<file path="src/rtl/prf_trig_gen.sv">
// PRF trigger source: internal periodic (continuous/single/burst) or external
// synchronised trigger with holdoff, feeding the trigwave edge detector.
module prf_trig_gen #(
    parameter int PERIOD_W = 24,
    parameter int CNT_W    = 16,
    parameter int TRIG_HI  = 8
) (
    input  logic                i_clk100M,
    input  logic                i_rst,
    input  logic                i_start,
    input  logic                i_stop,
    input  logic [1:0]          i_mode,
    input  logic [PERIOD_W-1:0] i_period,
    input  logic [CNT_W-1:0]    i_burst,
    input  logic [PERIOD_W-1:0] i_holdoff,
    input  logic                i_ext_trig,
    output logic                o_trig,
    output logic                o_busy,
    output logic                o_done,
    output logic [CNT_W-1:0]    o_trig_cnt
);

    typedef enum logic [2:0] {IDLE, RUN_HI, RUN_LO, EXT_WAIT, EXT_HI, EXT_HOLD} state_t;

    localparam logic [1:0] M_CONT   = 2'b00;
    localparam logic [1:0] M_SINGLE = 2'b01;
    localparam logic [1:0] M_EXT    = 2'b11;

    localparam logic [PERIOD_W-1:0] MIN_GAP = PERIOD_W'(2 * TRIG_HI);
    localparam logic [PERIOD_W-1:0] HI_LAST = PERIOD_W'(TRIG_HI - 1);
    localparam logic [PERIOD_W-1:0] P_ONE   = PERIOD_W'(1);
    localparam logic [CNT_W-1:0]    C_ONE   = CNT_W'(1);

    state_t              state, state_nxt;
    logic [1:0]          mode_q;
    logic [PERIOD_W-1:0] period_q, holdoff_q, per_cnt;
    logic [CNT_W-1:0]    burst_rem;
    logic                stop_pend;
    logic [2:0]          ext_pipe;
    logic                ext_edge;
    logic                rise, done_nxt, start_acc, stop_req;

    assign stop_req = i_stop | stop_pend;

    always_comb begin
        state_nxt = state;
        rise      = 1'b0;
        done_nxt  = 1'b0;
        start_acc = 1'b0;
        case (state)
            IDLE: begin
                // stop beats start when both arrive together
                if (i_start && !i_stop) begin
                    start_acc = 1'b1;
                    if (i_mode == M_EXT) begin
                        state_nxt = EXT_WAIT;
                    end else begin
                        state_nxt = RUN_HI;
                        rise      = 1'b1;
                    end
                end
            end
            RUN_HI: begin
                if (per_cnt == HI_LAST) begin
                    if (stop_req || (mode_q != M_CONT && burst_rem == '0)) begin
                        state_nxt = IDLE;
                        done_nxt  = 1'b1;
                    end else begin
                        state_nxt = RUN_LO;
                    end
                end
            end
            RUN_LO: begin
                if (i_stop) begin
                    state_nxt = IDLE;
                    done_nxt  = 1'b1;
                end else if (per_cnt == period_q - P_ONE) begin
                    state_nxt = RUN_HI;
                    rise      = 1'b1;
                end
            end
            EXT_WAIT: begin
                if (i_stop) begin
                    state_nxt = IDLE;
                    done_nxt  = 1'b1;
                end else if (ext_edge) begin
                    state_nxt = EXT_HI;
                    rise      = 1'b1;
                end
            end
            EXT_HI: begin
                if (per_cnt == HI_LAST) begin
                    if (stop_req) begin
                        state_nxt = IDLE;
                        done_nxt  = 1'b1;
                    end else begin
                        state_nxt = EXT_HOLD;
                    end
                end
            end
            EXT_HOLD: begin
                // edges seen while holding off are discarded, not queued
                if (i_stop) begin
                    state_nxt = IDLE;
                    done_nxt  = 1'b1;
                end else if (per_cnt == holdoff_q - P_ONE) begin
                    state_nxt = EXT_WAIT;
                end
            end
            default: state_nxt = IDLE;
        endcase
    end

    always_ff @(posedge i_clk100M) begin
        if (i_rst) begin
            state      <= IDLE;
            mode_q     <= M_CONT;
            period_q   <= MIN_GAP;
            holdoff_q  <= MIN_GAP;
            burst_rem  <= '0;
            per_cnt    <= '0;
            stop_pend  <= 1'b0;
            ext_pipe   <= '0;
            ext_edge   <= 1'b0;
            o_trig     <= 1'b0;
            o_busy     <= 1'b0;
            o_done     <= 1'b0;
            o_trig_cnt <= '0;
        end else begin
            state    <= state_nxt;
            ext_pipe <= {ext_pipe[1:0], i_ext_trig};
            ext_edge <= ext_pipe[1] & ~ext_pipe[2];
            o_trig   <= (state_nxt == RUN_HI) || (state_nxt == EXT_HI);
            o_busy   <= (state_nxt != IDLE);
            o_done   <= done_nxt;

            if (state_nxt == IDLE)
                stop_pend <= 1'b0;
            else if (i_stop)
                stop_pend <= 1'b1;

            if (rise)
                per_cnt <= '0;
            else if (state == RUN_HI || state == RUN_LO || state == EXT_HI || state == EXT_HOLD)
                per_cnt <= per_cnt + P_ONE;

            if (start_acc) begin
                mode_q    <= i_mode;
                period_q  <= (i_period  < MIN_GAP) ? MIN_GAP : i_period;
                holdoff_q <= (i_holdoff < MIN_GAP) ? MIN_GAP : i_holdoff;
                // the start edge itself issues the first internal trigger
                if (i_mode == M_SINGLE || i_burst == '0)
                    burst_rem <= '0;
                else
                    burst_rem <= i_burst - C_ONE;
                o_trig_cnt <= rise ? C_ONE : '0;
            end else if (rise) begin
                if (burst_rem != '0)
                    burst_rem <= burst_rem - C_ONE;
                o_trig_cnt <= o_trig_cnt + C_ONE;
            end
        end
    end

endmodule

</file>
<file path="config.mk">
export PLATFORM = ihp-sg13g2
export DESIGN_NAME = prf_trig_gen
export DESIGN_NICKNAME = d
export VERILOG_FILES = /design/src/rtl/prf_trig_gen.sv
export SDC_FILE = /design/constraint.sdc
export NUM_CORES = 1
export LEC_CHECK = 0
export ABC_AREA = 1
export BUFFER_PORTS_ARGS = -buffer_cell sg13g2_buf_1
export CAP_MARGIN = 20
export CORE_UTILIZATION = 55
export DETAILED_ROUTE_END_ITERATION = 8
export PLACE_DENSITY = 0.78
export SLEW_MARGIN = 15
export SYNTH_ARGS = -nofsm -noshare
export SYNTH_HDL_FRONTEND = slang
export SYNTH_SLANG_ARGS = --single-unit
</file>
<file path="constraint.sdc">
create_clock -name i_clk100M -period 5.1 [get_ports i_clk100M]
set_input_delay 1.02 -clock i_clk100M [delete_from_list [all_inputs] [get_ports i_clk100M]]
set_output_delay 1.02 -clock i_clk100M [all_outputs]
set_load 0.02 [all_outputs]
</file>
<file path="ihp-sg13g2_excerpts/config.mk">
# Excerpt of ihp-sg13g2/config.mk
# A value set with ?= is a default, which the design's own settings replace.
export DONT_USE_CELLS += \
sg13g2_lgcp_1 \
sg13g2_sighold \
sg13g2_slgcp_1 \
sg13g2_dfrbp_2
export IO_PLACER_V ?= Metal2
export IO_PLACER_H ?= Metal3
export MIN_ROUTING_LAYER    ?= Metal2
export MAX_ROUTING_LAYER    ?= Metal5
</file>
<file path="ihp-sg13g2_excerpts/tech.lef">
# Excerpt of ihp-sg13g2/lef/sg13g2_tech.lef
LAYER Metal1
  TYPE ROUTING ;
  DIRECTION HORIZONTAL ;
  PITCH 0.42 ;
  WIDTH 0.16 ;
END Metal1
LAYER Metal2
  TYPE ROUTING ;
  DIRECTION VERTICAL ;
  PITCH 0.48 ;
  WIDTH 0.20 ;
END Metal2
LAYER Metal3
  TYPE ROUTING ;
  DIRECTION HORIZONTAL ;
  PITCH 0.42 ;
  WIDTH 0.20 ;
END Metal3
LAYER Metal4
  TYPE ROUTING ;
  DIRECTION VERTICAL ;
  PITCH 0.48 ;
  WIDTH 0.20 ;
END Metal4
LAYER Metal5
  TYPE ROUTING ;
  DIRECTION HORIZONTAL ;
  PITCH 0.42 ;
  WIDTH 0.20 ;
END Metal5
# Excerpt of ihp-sg13g2/lef/sg13g2_stdcell.lef
SITE CoreSite
  CLASS CORE ;
  SIZE 0.48 BY 3.78 ;
END CoreSite
</file>
<file path="ihp-sg13g2_excerpts/setRC.tcl">
# Excerpt of ihp-sg13g2/setRC.tcl
# kohm/um and pF/um, for estimates until the routed wires are extracted.
set_layer_rc -layer Metal2 -resistance 2.53519E-03 -capacitance 1.69121E-04
set_layer_rc -layer Metal3 -resistance 1.54329E-03 -capacitance 1.82832E-04
set_layer_rc -layer Metal4 -resistance 6.31424E-04 -capacitance 1.66454E-04
set_layer_rc -layer Metal5 -resistance 6.84051E-04 -capacitance 8.57431E-05
set_wire_rc -signal -resistance 2.07259E-03 -capacitance 1.73072E-04
set_wire_rc -clock -resistance 2.48603E-03 -capacitance 1.44812E-04
</file>
<file path="ihp-sg13g2_excerpts/cells.lib">
/* Parts of the Liberty data used for synthesis and timing (excerpt, values as in the source). It
   holds, for a selection of cell families, the type with the most instances after synthesis (run
   1). It also covers part of the worst setup path after synthesis (run 1). Some of that path's arcs
   have their delay table, in full. Further tables are examples, with their first few index points
   only. Other cells, attributes and tables are omitted. */
/* ihp-sg13g2/lib/sg13g2_stdcell_typ_1p20V_25C.lib */
library (sg13g2_stdcell_typ_1p20V_25C) {
  delay_model : table_lookup;
  capacitive_load_unit (1,pf);
  leakage_power_unit : "1pW";
  time_unit : "1ns";
  voltage_unit : "1V";
  input_threshold_pct_fall : 50;
  input_threshold_pct_rise : 50;
  nom_temperature : 25;
  nom_voltage : 1.2;
  output_threshold_pct_fall : 50;
  output_threshold_pct_rise : 50;
  slew_lower_threshold_pct_fall : 20;
  slew_lower_threshold_pct_rise : 20;
  slew_upper_threshold_pct_fall : 80;
  slew_upper_threshold_pct_rise : 80;
  operating_conditions (sg13g2_stdcell_typ_1p20V_25C) {
    process : 1;
    temperature : 25;
    voltage : 1.2;
  }
  lu_table_template (TIMING_DELAY_7x7ds1) {
    variable_1 : input_net_transition;
    variable_2 : total_output_net_capacitance;
  }
  power_lut_template (passive_POWER_7x1ds1) {
    variable_1 : input_transition_time;
  }
  cell (sg13g2_dfrbpq_1) {
    area : 48.9888;
    cell_leakage_power : 510.516;
    pin (Q) {
      direction : "output";
      function : "IQ";
      max_capacitance : 0.3;
    }
    pin (CLK) {
      direction : "input";
      capacitance : 0.00276968;
      internal_power () {
        rise_power (passive_POWER_7x1ds1) {
          index_1 ("0.0186, 0.0966");
          values ( \
            "0.0110468, 0.0106605" \
          );
        }
      }
    }
    pin (D) {
      direction : "input";
      capacitance : 0.00141962;
    }
    pin (RESET_B) {
      direction : "input";
      capacitance : 0.00508666;
    }
    ff (IQ,IQN) {
      clear : "RESET_B'";
      clocked_on : "CLK";
      next_state : "D";
    }
  }
  cell (sg13g2_inv_1) {
    area : 5.4432;
    cell_leakage_power : 63.0032;
    pin (Y) {
      direction : "output";
      function : "!(A)";
      max_capacitance : 0.3;
    }
    pin (A) {
      direction : "input";
      capacitance : 0.00286745;
    }
  }
  cell (sg13g2_nand2_1) {
    area : 7.2576;
    cell_leakage_power : 81.2456;
    pin (Y) {
      direction : "output";
      function : "!(A*B)";
      max_capacitance : 0.3;
    }
    pin (A) {
      direction : "input";
      capacitance : 0.00288593;
    }
    pin (B) {
      direction : "input";
      capacitance : 0.00297812;
    }
  }
  cell (sg13g2_nand2b_1) {
    area : 9.072;
    pin (Y) {
      direction : "output";
      function : "!(!A_N*B)";
      max_capacitance : 0.3;
      timing () {
        related_pin : "B";
        timing_sense : negative_unate;
        timing_type : combinational;
        cell_fall (TIMING_DELAY_7x7ds1) {
          index_1 ("0.0186, 0.0966, 0.174, 0.3294, 0.6408, 1.263, 2.5074");
          index_2 ("0.001, 0.0234, 0.039, 0.0648, 0.108, 0.18, 0.3");
          values ( \
            "0.0378554, 0.132506, 0.196462, 0.302053, 0.478916, 0.773413, 1.26427", \
            "0.0611691, 0.167966, 0.232847, 0.338875, 0.515902, 0.81089, 1.30158", \
            "0.0754259, 0.198831, 0.266945, 0.37446, 0.551809, 0.846785, 1.33795", \
            "0.0940075, 0.24977, 0.326231, 0.441276, 0.622631, 0.918241, 1.40941", \
            "0.118875, 0.329258, 0.423382, 0.556032, 0.754215, 1.0608, 1.55492", \
            "0.15409, 0.447406, 0.570418, 0.737968, 0.97323, 1.31611, 1.83709", \
            "0.205912, 0.609021, 0.783527, 1.00924, 1.31097, 1.72908, 2.32408" \
          );
        }
      }
    }
    pin (A_N) {
      direction : "input";
      capacitance : 0.00224218;
    }
    pin (B) {
      direction : "input";
      capacitance : 0.00302537;
    }
  }
  cell (sg13g2_nor2b_2) {
    area : 12.7008;
    pin (Y) {
      direction : "output";
      function : "!(A+!B_N)";
      max_capacitance : 0.6;
      timing () {
        related_pin : "A";
        timing_sense : negative_unate;
        timing_type : combinational;
        cell_fall (TIMING_DELAY_7x7ds1) {
          index_1 ("0.0186, 0.0966, 0.174, 0.3294, 0.6408, 1.263, 2.5074");
          index_2 ("0.001, 0.0468, 0.078, 0.1296, 0.216, 0.36, 0.6");
          values ( \
            "0.0200522, 0.0762119, 0.112291, 0.171912, 0.271965, 0.438044, 0.715133", \
            "0.0392955, 0.122412, 0.161426, 0.222074, 0.321781, 0.488043, 0.765435", \
            "0.0494213, 0.157155, 0.202748, 0.268606, 0.370846, 0.537196, 0.814311", \
            "0.06187, 0.209249, 0.267419, 0.347226, 0.46118, 0.633665, 0.911071", \
            "0.0779327, 0.285803, 0.365152, 0.469308, 0.611523, 0.81034, 1.10478", \
            "0.0969394, 0.391791, 0.504998, 0.648573, 0.839886, 1.09313, 1.44283", \
            "0.116019, 0.526807, 0.692118, 0.90115, 1.1668, 1.51546, 1.96978" \
          );
        }
      }
    }
    pin (A) {
      direction : "input";
      capacitance : 0.00567165;
    }
    pin (B_N) {
      direction : "input";
      capacitance : 0.00268047;
    }
  }
}
</file>
# --- Word-level counts from Yosys, hierarchy flattened ---
# Index checks and enable logic that the tools add are counted.
classes:
  add_sub_neg: 6
  magnitude_cmp: 2
  eq_ne: 12
  mux: 37
  bitwise_logic: 3
  reduce_logical: 22
op_table:
  columns: ["operator", "n"]
  rows:
  - ["2-to-1 mux 16 bit", 6]
  - ["== test 24 bit", 2]
  - ["< comparator 24 x 5 -> 1 bit (second input constant)", 2]
  - ["2-to-1 mux 24 bit", 2]
  - ["subtractor 24 x 1 -> 24 bit (second input constant)", 2]
  - ["zero test 16 bit", 2]
  - ["subtractor 16 x 1 -> 16 bit (second input constant)", 2]
  - ["2-to-1 mux 3 bit", 10]
  - ["adder 24 x 1 -> 24 bit (second input constant)", 1]
  - ["== test 24 x 3 -> 1 bit (second input constant)", 1]
  - ["case mux 3 bit (6 select lines)", 1]
  - ["adder 16 x 1 -> 16 bit (second input constant)", 1]
  - ["nonzero test 16 bit", 1]
  - ["2-to-1 mux 1 bit", 14]
  - ["== test 3 bit (second input constant)", 3]
  - ["== test 3 x 1 -> 1 bit (second input constant)", 2]
  - ["== test 3 x 2 -> 1 bit (second input constant)", 2]
  - ["zero test 3 bit", 2]
  - ["logical OR 1 bit", 6]
  - ["case mux 1 bit (3 select lines)", 2]
  - ["nonzero test 2 bit", 3]
  - ["2-to-1 mux 2 bit", 2]
  - ["OR reduction 2 bit", 2]
  - ["nonzero test 3 bit", 1]
  - ["9 further kinds", 10]
word_totals:
  register_bits: 117
  inputBits: 71
  output_inout_bits: 19

# --- Depth between registers and ports, before layout ---
# Gate-level depths: netlist (run 1).
depth:
  depth_word: 8
  mapped_depth: 27

# --- Worst setup path before layout (run 1) ---
# OpenSTA, ideal clock, no wires.
synth_timing:
  path_kind: "input to register"
  from: "input port i_burst[0]"
  to: "register burst_rem[10]"
  setup_time_ns: 0.118
  arrival_ns: 2.954
  required_time_ns: 4.982
  setup_slack_ns: 2.028
  path_stages: 23
  n_path_buf: 1
  path_cell_list: "nor2_1 -> inv_1 -> nor2_1 -> inv_1 -> nor2_1 -> inv_1 -> nor3_1 -> nand2_1 -> nor2_1 -> inv_1 -> nor3_1 -> nand2_1 -> nor2_1 -> nand2_1 -> nor2_1 -> nand2b_1 -> nor2_1 -> nor2_1 -> buf_1 -> a22oi_1 -> nand3_1 -> nand2_1 -> nor2b_2"
synth_via:
  elab_chain_cells: 4
synth_lines:
  columns: ["item", "line", "rtl"]
  rows:
  - ["start: declaration", "14", "input logic [CNT_W-1:0] i_burst,"]
  - ["parallel branches: the longest is 2 deep, another holds subtractor 16 x 1 -> 16 bit", null, null]
  - ["2-to-1 mux 16 bit *", "152", "if (i_mode == M_SINGLE || i_burst == '0)"]
  - ["2-to-1 mux 16 bit *", "147", "if (start_acc) begin"]
  - ["end signal: assignment", "155", "burst_rem <= i_burst - C_ONE;"]
  - ["end signal: assignment", "159", "burst_rem <= burst_rem - C_ONE;"]
  - ["end: declaration", "37", "logic [CNT_W-1:0] burst_rem;"]
# Every way passes the cells marked *.
# A chain may end at the register's enable or synchronous reset.

# --- Worst setup path after layout (run 1) ---
layout_timing:
  from: "register period_q[0]"
  to: "register o_trig_cnt[8]"
layout_via:
  elab_chain_cells: 6
layout_lines:
  columns: ["item", "line", "rtl"]
  rows:
  - ["start: declaration", "36", "logic [PERIOD_W-1:0] period_q, holdoff_q, per_cnt;"]
  - ["start signal: assignment", "149", "period_q <= (i_period < MIN_GAP) ? MIN_GAP : i_period;"]
  - ["subtractor 24 x 1 -> 24 bit", "77", "end else if (per_cnt == period_q - P_ONE) begin"]
  - ["== test 24 bit", "77", null]
  - ["2-to-1 mux 1 bit", "77", null]
  - ["2-to-1 mux 1 bit", "74", "if (i_stop) begin"]
  - ["case mux 1 bit (3 select lines)", "50", "case (state)"]
  - ["nonzero test 2 bit (no source line)", null, null]
  - ["end signal: assignment", "156", "o_trig_cnt <= rise ? C_ONE : '0;"]
  - ["end signal: assignment", "160", "o_trig_cnt <= o_trig_cnt + C_ONE;"]
  - ["end: declaration", "20", "output logic [CNT_W-1:0] o_trig_cnt"]
# Every way passes these cells.

# --- The excerpt's cells in the synthesized netlist (run 1) ---
synth_cell_usage:
  columns: ["cell", "n", "area_um2"]
  rows:
  - ["nand2_1", 187, 1357.2]
  - ["inv_1", 129, 702.2]
  - ["dfrbpq_1", 117, 5731.7]
  - ["nand2b_1", 20, 181.4]
  - ["nor2b_2", 10, 127.0]
  - ["types not in the excerpt (25)", 514, 5210.2]
  - ["total", 977, 13309.7]

# --- Cell delays on the worst setup path before layout (run 1) ---
# OpenSTA, ideal clock, no wires.
synth_launch:
  path_kind: "input to register"
  port_arrival_ns: 1.0200
synth_arcs:
  columns: ["cell", "pins", "edges", "input_slew_ns", "fanout", "load_pF", "cell_delay_ns"]
  rows:
  - ["nor2_1", "A -> Y", "fall -> rise", 0.0000, 2, 0.0081, 0.0775]
  - ["inv_1", "A -> Y", "rise -> fall", 0.0829, 1, 0.0028, 0.0423]
  - ["nor2_1", "B -> Y", "fall -> rise", 0.0278, 2, 0.0081, 0.0808]
  - ["inv_1", "A -> Y", "rise -> fall", 0.0860, 1, 0.0028, 0.0432]
  - ["nor2_1", "B -> Y", "fall -> rise", 0.0284, 2, 0.0081, 0.0810]
  - ["inv_1", "A -> Y", "rise -> fall", 0.0861, 2, 0.0060, 0.0536]
  - ["nor3_1", "C -> Y", "fall -> rise", 0.0373, 3, 0.0103, 0.1449]
  - ["nand2_1", "A -> Y", "rise -> fall", 0.1674, 2, 0.0079, 0.1059]
  - ["nor2_1", "B -> Y", "fall -> rise", 0.0814, 2, 0.0081, 0.0993]
  - ["inv_1", "A -> Y", "rise -> fall", 0.0944, 2, 0.0060, 0.0563]
  - ["nor3_1", "C -> Y", "fall -> rise", 0.0389, 3, 0.0103, 0.1454]
  - ["nand2_1", "A -> Y", "rise -> fall", 0.1675, 2, 0.0079, 0.1059]
  - ["nor2_1", "B -> Y", "fall -> rise", 0.0815, 2, 0.0080, 0.0986]
  - ["nand2_1", "A -> Y", "rise -> fall", 0.0937, 2, 0.0079, 0.0866]
  - ["nor2_1", "B -> Y", "fall -> rise", 0.0685, 2, 0.0084, 0.0962]
  - ["nand2b_1", "B -> Y", "rise -> fall", 0.0941, 2, 0.0060, 0.0840]
  - ["nor2_1", "B -> Y", "fall -> rise", 0.0557, 1, 0.0030, 0.0586]
  - ["nor2_1", "B -> Y", "rise -> fall", 0.0507, 6, 0.0172, 0.0754]
  - ["buf_1", "A -> X", "fall -> fall", 0.0657, 10, 0.0295, 0.1423]
  - ["a22oi_1", "B2 -> Y", "fall -> rise", 0.0983, 1, 0.0031, 0.0903]
  - ["nand3_1", "C -> Y", "rise -> fall", 0.0707, 1, 0.0028, 0.0858]
  - ["nand2_1", "A -> Y", "fall -> rise", 0.0624, 1, 0.0058, 0.0510]
  - ["nor2b_2", "A -> Y", "rise -> fall", 0.0516, 1, 0.0014, 0.0288]
synth_capture:
  arrival_ns: 2.9537
  required_time_ns: 4.9821
  setup_slack_ns: 2.0284

==> results of run 1 <==
## power groups by stage
stage / Combinational [mW] / Clock, mW / Sequential (mW)
after floorplan: 0.175 / 0 / 1.31
after global placement: 0.218 / 0 / 1.31
after detailed placement: 0.222 / 0 / 1.32
after CTS: 0.224 / 1.31 / 1.31
after global routing: 0.253 / 1.36 / 1.31
final: 0.227 / 1.30 / 1.31
## layer usage
layer   global-route usage  wire length, µm
Metal5                   0                0
Metal2               0.241            13500
Metal3               0.141            10300
Metal4            0.000492              714
## how the worst min path moves through the flow
stage / endpoint / from
2_1_floorplan: ext_edge / ext_pipe[2]
3_3_place_gp: ext_edge / ext_pipe[2]
3_5_place_dp: ext_edge / ext_pipe[2]
4_1_cts: ext_edge / ext_pipe[2]
5_1_grt: ext_edge / ext_pipe[2]
6_report: ext_edge / ext_pipe[2]
## layout by cell type (no fill, tap or decap)
| cell type | netlist | routed |
|---|---|---|
| nor2b_2 | 10 | 10 |
| nand3b_1 | 1 | 1 |
| nand2b_1 | 20 | 20 |
| nor4_1 | 12 | 12 |
| a21oi_1 | 18 | 18 |
| nor2_2 | 15 | 15 |
| buf_1 | 22 | 123 |
| a22oi_1 | 20 | 20 |
| tiehi | 1 | 117 |
| nand4_1 | 14 | 14 |
| nand2_1 | 187 | 187 |
| nand2b_2 | 6 | 6 |
| nand2_2 | 10 | 10 |
| nand3_1 | 63 | 63 |
| and3_1 | 1 | 1 |
| xnor2_1 | 68 | 68 |
| o21ai_1 | 66 | 66 |
| nor2_1 | 92 | 92 |
| dfrbpq_1 | 117 | 117 |
| nor2b_1 | 23 | 23 |
| nor3_2 | 3 | 3 |
| nor3_1 | 44 | 44 |
| buf_16 | 0 | 16 |
| inv_1 | 129 | 140 |
| a21o_1 | 1 | 1 |
| buf_8 | 5 | 33 |
| inv_2 | 3 | 3 |
| a21oi_2 | 1 | 1 |
| xor2_1 | 15 | 15 |
## flip-flops by register name (all words and copies together), names as in the netlist
register,flops
ext_edge,1
period_q,24
stop_pend,1
mode_q,2
burst_rem,16
o_busy,1
state,3
o_trig,1
o_done,1
o_trig_cnt,16
per_cnt,24
holdoff_q,24
ext_pipe,3
## worst max-delay path, cell delays in order, from the launching register on
cell and delay, ns:
dfrbpq_1 0.20, nor2_2 0.09, nand4_1 0.26, nor3_2 0.24, nand4_1 0.37, nor3_2 0.17, nand3_1 0.22, nor2_2 0.09
nand3_1 0.15, nor2_2 0.07, nand3_1 0.18, nor2_2 0.14, nand3_1 0.13, nand2_1 0.08, nand2_1 0.06, nor3_1 0.10
nand4_1 0.16, nand2_1 0.17, buf_1 0.17, buf_1 0.18, nand2b_1 0.13, o21ai_1 0.11, nor2b_1 0.04
## kinds of logic (layout without fill, tap and decap cells)
family | Yosys count | after routing | share of synthesized area
and+or+nand+nor | 501 | 501 | 0.318
other | 1 | 117 | 0.000545
xor gates and xnor gates | 83 | 83 | 0.0905
DFF | 117 | 117 | 0.431
buffers and inverters | 169 | 315 | 0.0849
AOI/OAI and AO/OA | 106 | 106 | 0.0756
## final cells by class
type / instances / area (µm²) / area share
multi-input combinational: 690 / 6440 / 0.398
sequential: 117 / 5730 / 0.354
inverter: 132 / 724 / 0.0447
tie: 117 / 849 / 0.0524
clock buffer: 49 / 1500 / 0.0928
timing repair buffer: 123 / 893 / 0.0551
clock inverter: 11 / 59.9 / 0.00370
==> results.cfg, run 1 <==
[status]
status = finished with violations
failed_checks = fanout limit

[finish]
nets = 1301
fill_cells = 1193
area_growth_syn_to_layout_pct = 21.7
drive_gt1_frac = 0.0783
num_antenna_cells = 0
instances_no_fill = 1239
design_area_um2 = 16200
finish.utilization = 0.691

[sta]
setup_viol = 0
rsz0062_at_grt = no
drv_fanout = 1
hold_slack_ns = 0.237
finalCritPeriodShare = 0.714
relSlewSlack = 0.859
worst_slew_pin_slew_ns = 0.354
finClkSkew_ns = 0.00735
fmaxAchievable_ghz = 0.275
timing.final.hold_violations = 0
slew_viol_final = 0
worst_slack_ns = 1.46
setup_tns_ns = 0
fin_crit_ns = 3.64

[synth]
yosysSeqAreaShare = 0.431
synth_most_common_cell = nand2_1
syn_avg_cell_area_um2 = 13.6
synth_cells = 977
synth_area_um2 = 13300
synth_top_cell_area_share = 0.431
synth_largest_area_cell = dfrbpq_1
synth_cell_types = 30
synthTopCellsByArea = dfrbpq_1 43%, nand2_1 10%, xnor2_1 7.4%
synth_warnings = 1
yosys-top-cells-count = 187 x nand2_1, 129 x inv_1, 117 x dfrbpq_1, 92 x nor2_1, 68 x xnor2_1
synth_ff_type = dfrbpq_1
ys_seq_elements = 117

[job]
drv_cap = 0

[power_and_ir_drop]
total_power_mw = 2.83
p_int_mw = 2.32
p_comb_frac = 0.080
p_leak_nw = 539
p_sw_uw = 509
p_clk_frac = 0.458
swShare = 0.180
vdd_drop_max_uv = 3050
pwr-share-seq = 0.462
p_per_area_nw_per_um2 = 175

[clocking]
numClockSinks = 117
cts_resized = 0
clk_pin_slew_ns = 0.02
htree_levels = 5
holdBufCountCts = 0
cts_buffers = 49
cts_setup_buffers = 0
clk_latency_ns = 0.37
clockBufferDepth = 3
cts_tree = done
cts-root-buf = buf_8

[setup_path]
reg2reg_slack_ns = 1.46
critPathLaunch = period_q[0]
required_ns = 5.35
r2r_cells = 22
startpoint_type = register
cp-end-kind = register
crit_end = o_trig_cnt[8]
arrival_ns = 3.89
crit_type = reg2reg
r2r_end = o_trig_cnt[8]
crit_fanout = 7
worstReg2RegStart = period_q[0]

[route]
wire_per_inst_um = 19.9
vias = 6472
vias_per_cell = 5.22
first_iter_violations = 327
dr.pass1.iters = 4
wl_mm = 24.6
ant_nets = 0
drc_errors = 0

[floorplanning]
dieWidth_um = 191
fp.coreArea_um2 = 23400
row_count = 40
num_io_pins = 90
fp.dieH_um = 191
dieArea_um2 = 36300
nWellTaps = 0
initial_core_util = 0.568

[grt]
grt_overflow = 0
grt_pass1_vias = 6472
grtUsageTotal = 0.0927
grt_pass1_wl_mm = 39.4
antenna_found_initial = 0
grt_max_degree = 17

[placed_design]
gp_congestion = 0.502
io_buffers = 89
dpl.hpwl_mm = 19.6
post-place-ws_ns = 1.51
dp.cells = 1179
place_area_um2 = 14600

[worst_hold_path]
min_path_type = reg2reg
min_path_cells = 1
No activity file was read; power rests on OpenSTA's default activity.
==> run 2: changes to the inputs <==
Clock period 5.1 ns to 3.76 ns, I/O delays scaled along.
==> run 2 against run 1 <==
- the run still ends with fanout limit unresolved
- worst setup slack worse by 0.97 ns
- combinational power is 37% higher
- clock skew is 0.0015 ns higher
- register-to-register slack worse by 0.97 ns
- cell area is 0.15% higher
- power is 36% higher
- fmax is 11% higher
- flip-flop and latch count stayed put
- critical path type unchanged
==> results.cfg, run 2 (synthesis gave the netlist of run 1 again) <==
[status]
status = finished with violations
failed_checks = fanout limit

[placed_design]
io_buffers = 89
gp_congestion = 0.499
dpl.hpwl_mm = 19.7
dp.cells = 1181

[finish]
finish.utilization = 0.692
reg_top3 = holdoff_q x24, per_cnt x24, period_q x24
layout_common_cells = 187 x nand2_1, 140 x inv_1, 125 x buf_1
instances_no_fill = 1242
num_antenna_cells = 0
nets = 1304
fill_cells = 1181
area_growth_syn_to_layout_pct = 21.9
drive_gt1_frac = 0.0789
mostFrequentLayoutCell = nand2_1

[floorplanning]
num_io_pins = 90
dieArea_um2 = 36300
nWellTaps = 0
dieWidth_um = 191
row_count = 40
fp.dieH_um = 191
fp.coreArea_um2 = 23400
initial_core_util = 0.568

[setup_path]
cpPeakStageDelay_ns = 0.21
path_depth = 22
crit_end = o_trig_cnt[8]
crit_type = reg2reg
cp-end-kind = register
critPathLaunch = period_q[0]
crit_buf_inv = 2
r2r_cells = 22
reg2reg_slack_ns = 0.49
crit_slowest_cell = dfrbpq_1
required_ns = 4.01
path_cells = nor2_2 > nand4_1 > nor3_2 > nand4_1 > buf_1 > nor3_2 > nand3_1 > nor2_2 > nand3_1 > nor2_2 > nand3_1 > nor2_2 > nand3_1 > nand2_1 > nand2_1 > nor3_1 > nand4_1 > nand2_1 > buf_1 > nand2b_1 > o21ai_1 > nor2b_1
worstReg2RegStart = period_q[0]
startpoint_type = register
crit_fanout = 8
r2r_end = o_trig_cnt[8]
crit_family = simple AND/OR/NAND/NOR gates
arrival_ns = 3.52

[clocking]
cts-root-buf = buf_8
clk_pin_slew_ns = 0.02
clockBufferDepth = 3
holdBufCountCts = 0
htree_levels = 5
clk_latency_ns = 0.37
cts_tree = done
numClockSinks = 117
cts_resized = 0
cts_buffers = 49

[route]
wire_per_inst_um = 20.1
first_iter_violations = 324
drc_errors = 0
dr_wl_metal4_um = 754
wl_mm = 24.9
vias_per_cell = 5.26
vias = 6536
dr.pass1.iters = 4
wl_metal2_mm = 13.8
routed-wl-metal3_mm = 10.4
ant_nets = 0

[power_and_ir_drop]
vdd_drop_max_uv = 2520
p_leak_nw = 540
p_per_area_nw_per_um2 = 238
total_power_mw = 3.86

[sta]
finClkSkew_ns = 0.00888
fmaxAchievable_ghz = 0.306
finalCritPeriodShare = 0.870
slew_viol_final = 0
rsz0062_at_grt = no
worst_slew_pin_slew_ns = 0.326
drv_fanout = 1
setup_tns_ns = 0
relSlewSlack = 0.870
setup_viol = 0
fin_crit_ns = 3.27
timing.final.hold_violations = 0

[grt]
metal2_usage = 0.249
antenna_found_initial = 0
grt_overflow = 0
grtUsageTotal = 0.0940
grt_busiest_layer = Metal2
grt_pass1_wl_mm = 40.1
grt_pass1_vias = 6556
grt_max_degree = 17
grtUsagemetal3 = 0.139
grt_util_metal4 = 0

[worst_hold_path]
min_path_type = reg2reg

[job]
drv_cap = 0
## run 2: cell count changes in the layout (fill, tap and decap cells not counted)
cell   delta
buf_2     +1
buf_1     +2
## run 2: worst min-delay path by stage
stage | startpoint | to | slack, ns | cells after the start
global placement | ext_pipe[2] | ext_edge | 0.23 | 1
global route | ext_pipe[2] | ext_edge | 0.26 | 1
floorplan | ext_pipe[2] | ext_edge | 0.22 | 1
CTS | ext_pipe[2] | ext_edge | 0.24 | 1
finish | ext_pipe[2] | ext_edge | 0.24 | 1
detailed placement | ext_pipe[2] | ext_edge | 0.23 | 1
## run 2: timing repair
action,in CTS,in global routing
endpoints found under the hold margin,0,0
endpoints found under the setup margin,0,5
setup buffers,0,1
## run 2: power by group
group / internal (mW) / total (mW) / switching [mW]
logic: 0.132 / 0.312 / 0.180
registers: 1.75 / 1.77 / 0.0236
clock network: 1.27 / 1.77 / 0.504
total: 3.15 / 3.86 / 0.708
## run 2: routing by layer
layer,share of wire,up-vias
Metal4,0.030,0
Metal3,0.42,139
Metal2,0.55,2788
Metal5,0,-
Metal1,-,3609
## run 2: through the flow
stage	area, µm²	hold WS [ns]	setup WS, ns
after detailed placement	14700	0.233	0.440
after floorplan	14200	0.221	0.956
after global placement	14700	0.232	0.599
after CTS	16200	0.240	0.413
after global routing	16200	0.257	0.0473
final	16200	0.239	0.488
## run 2: final cells by class
type	instances	area (µm²)	share of cell area
clock inverters	11	59.9	0.00369
multi-input cells	690	6440	0.397
repair buffers	126	916	0.0565
flip-flops and latches	117	5730	0.353
inverters	132	724	0.0446
tie cells	117	849	0.0523
clock buffers	49	1500	0.0927
==> run 3: changes to the inputs <==
Clock period 3.76 ns to 3.1 ns, I/O delays scaled along.
==> run 3 against run 2 <==
- cell area is 2.1% higher
- hold slack gained 0.0021 ns
- largest power group is now clock
- sequential power increased by 21%
- largest cell class unchanged
- combinational power up 25%
- the flow still finishes with violations (fanout limit)
- critical path type unchanged
- final cell count rose by 2.3%
- fmax is 14% higher
==> results.cfg, run 3 (synthesis gave the netlist of run 1 again) <==
[finish]
mostFrequentLayoutCell = nand2_1
regArea_um2 = 5730
num_antenna_cells = 0
fill_cells = 1159
nets = 1333
instances_no_fill = 1271
multiInputGateArea_um2 = 6520
area_growth_syn_to_layout_pct = 24.5
drive_gt1_frac = 0.0944
layout_common_cells = 184 x nand2_1, 147 x buf_1, 140 x inv_1
finish.utilization = 0.707
reg_top3 = holdoff_q x24, per_cnt x24, period_q x24

[floorplanning]
dieArea_um2 = 36300
dieWidth_um = 191
nWellTaps = 0
fp.coreArea_um2 = 23400
initial_core_util = 0.568
row_count = 40
fp.dieH_um = 191
num_io_pins = 90

[setup_path]
required_ns = 3.34
reg2reg_slack_ns = 0.22
cp-end-kind = register
startpoint_type = register
worstReg2RegStart = period_q[0]
arrival_ns = 3.12
critPathLaunch = period_q[0]
crit_fanout = 8
crit_type = reg2reg

[placed_design]
io_buffers = 89
gp_congestion = 0.500
dpl.hpwl_mm = 19.3
dp.cells = 1187

[grt]
grt_overflow = 0
grt_pass1_vias = 6701
grtUsageTotal = 0.0955
grt_pass1_wl_mm = 40.8
antenna_found_initial = 0
grt_max_degree = 17

[route]
vias = 6719
dr.pass1.iters = 5
wl_mm = 25.6
wire_per_inst_um = 20.2
ant_nets = 0
first_iter_violations = 403
routed-wl-metal3_mm = 10.6
vias_per_cell = 5.29
dr_wl_metal4_um = 777
drc_errors = 0
wl_metal2_mm = 14.2

[clocking]
clk_latency_ns = 0.37
cts_tree = done
clockBufferDepth = 3
htree_levels = 5
cts-root-buf = buf_8
cts_buffers = 49
numClockSinks = 117
clk_pin_slew_ns = 0.02

[power_and_ir_drop]
vdd_drop_max_uv = 12100
p_leak_nw = 521
total_power_mw = 4.70
p_per_area_nw_per_um2 = 284

[sta]
timing.final.hold_violations = 0
fin_crit_ns = 2.88
fmaxAchievable_ghz = 0.347
relSlewSlack = 0.869
hold_slack_ns = 0.241
setup_viol = 0
slew_viol_final = 0
drv_fanout = 1
worst_slew_pin_slew_ns = 0.328
finClkSkew_ns = 0.00730
finalCritPeriodShare = 0.929

[worst_hold_path]
hp-start = ext_pipe[2]
min_path_type = reg2reg

[status]
status = finished with violations
failed_checks = fanout limit

[job]
drv_cap = 0
==> run 3: cell types whose count changed in the layout (fill, tap and decap cells not counted), moves of 2 or more <==
cell,previous run,this run
buf_1,125,147
buf_2,1,4
buf_4,0,2
buf_8,33,35
nand2_1,187,184
nand2_2,10,13
nor2_1,92,89
nor2_2,15,18
nor3_1,44,36
nor3_2,3,11
==> run 3: final cells by class <==
type	instances	area share
tie	117	0.0512
inverter	132	0.0437
timing repair buffer	155	0.0712
sequential	117	0.346
clock inverter	11	0.00361
multi-input combinational	690	0.394
clock buffer	49	0.0908
==> run 3: timing repair <==
| action | CTS | global route |
|---|---|---|
| hold endpoints to repair | 0 | 0 |
| setup buffers | 0 | 24 |
| endpoints found under the setup margin | 0 | 59 |
| resized for setup | 0 | 16 |
| hold buffers | 0 | 0 |
==> run 3: metal layers <==
| metal | GRT usage | share of wire | up-vias |
|---|---|---|---|
| Metal1 | - | - | 3676 |
| Metal2 | 0.246 | 0.55 | 2884 |
| Metal3 | 0.147 | 0.41 | 155 |
| Metal4 | 0 | 0.030 | 4 |
| Metal5 | 0 | 0.0012 | - |
==> run 3: critical path, cell delays in order, from the launching register on <==
cell and delay (ns):
dfrbpq_1 0.20, nor2_2 0.08, nand4_1 0.14, nor3_2 0.13, nand4_1 0.13, buf_2 0.11
nor3_2 0.09, nand3_1 0.17, buf_1 0.10, buf_1 0.06, buf_1 0.06, buf_1 0.07
nand2_1 0.04, nand2_1 0.06, xnor2_1 0.08, nand3_1 0.12, nor3_2 0.12, nand3_1 0.17
nor3_2 0.09, nand4_1 0.18, nand3_1 0.10, buf_8 0.10, nand2_2 0.09, buf_8 0.12
nand2b_1 0.04, nor2b_1 0.09
==> run 3: power breakdown <==
group	switching (mW)	total, mW	internal (mW)
clock network	0.621	2.16	1.54
logic	0.222	0.391	0.169
registers	0.0297	2.15	2.12
==> run 3: through the flow <==
step | setup TNS (ns) | instance area [µm²] | worst slack, ns
floorplan | 0 | 14200 | 0.428
global route | -0.517 | 16600 | -0.0525
CTS | 0 | 16300 | 0.109
global placement | 0 | 14700 | 0.0666
finish | 0 | 16600 | 0.219
detailed placement | -0.370 | 14700 | -0.0533
==> run 3: final timing paths <==
path             endpoint  cells past startpoint
max reg2reg  burst_rem[8]                     25
max          burst_rem[8]                     25
min reg2reg      ext_edge                      1
min              ext_edge                      1
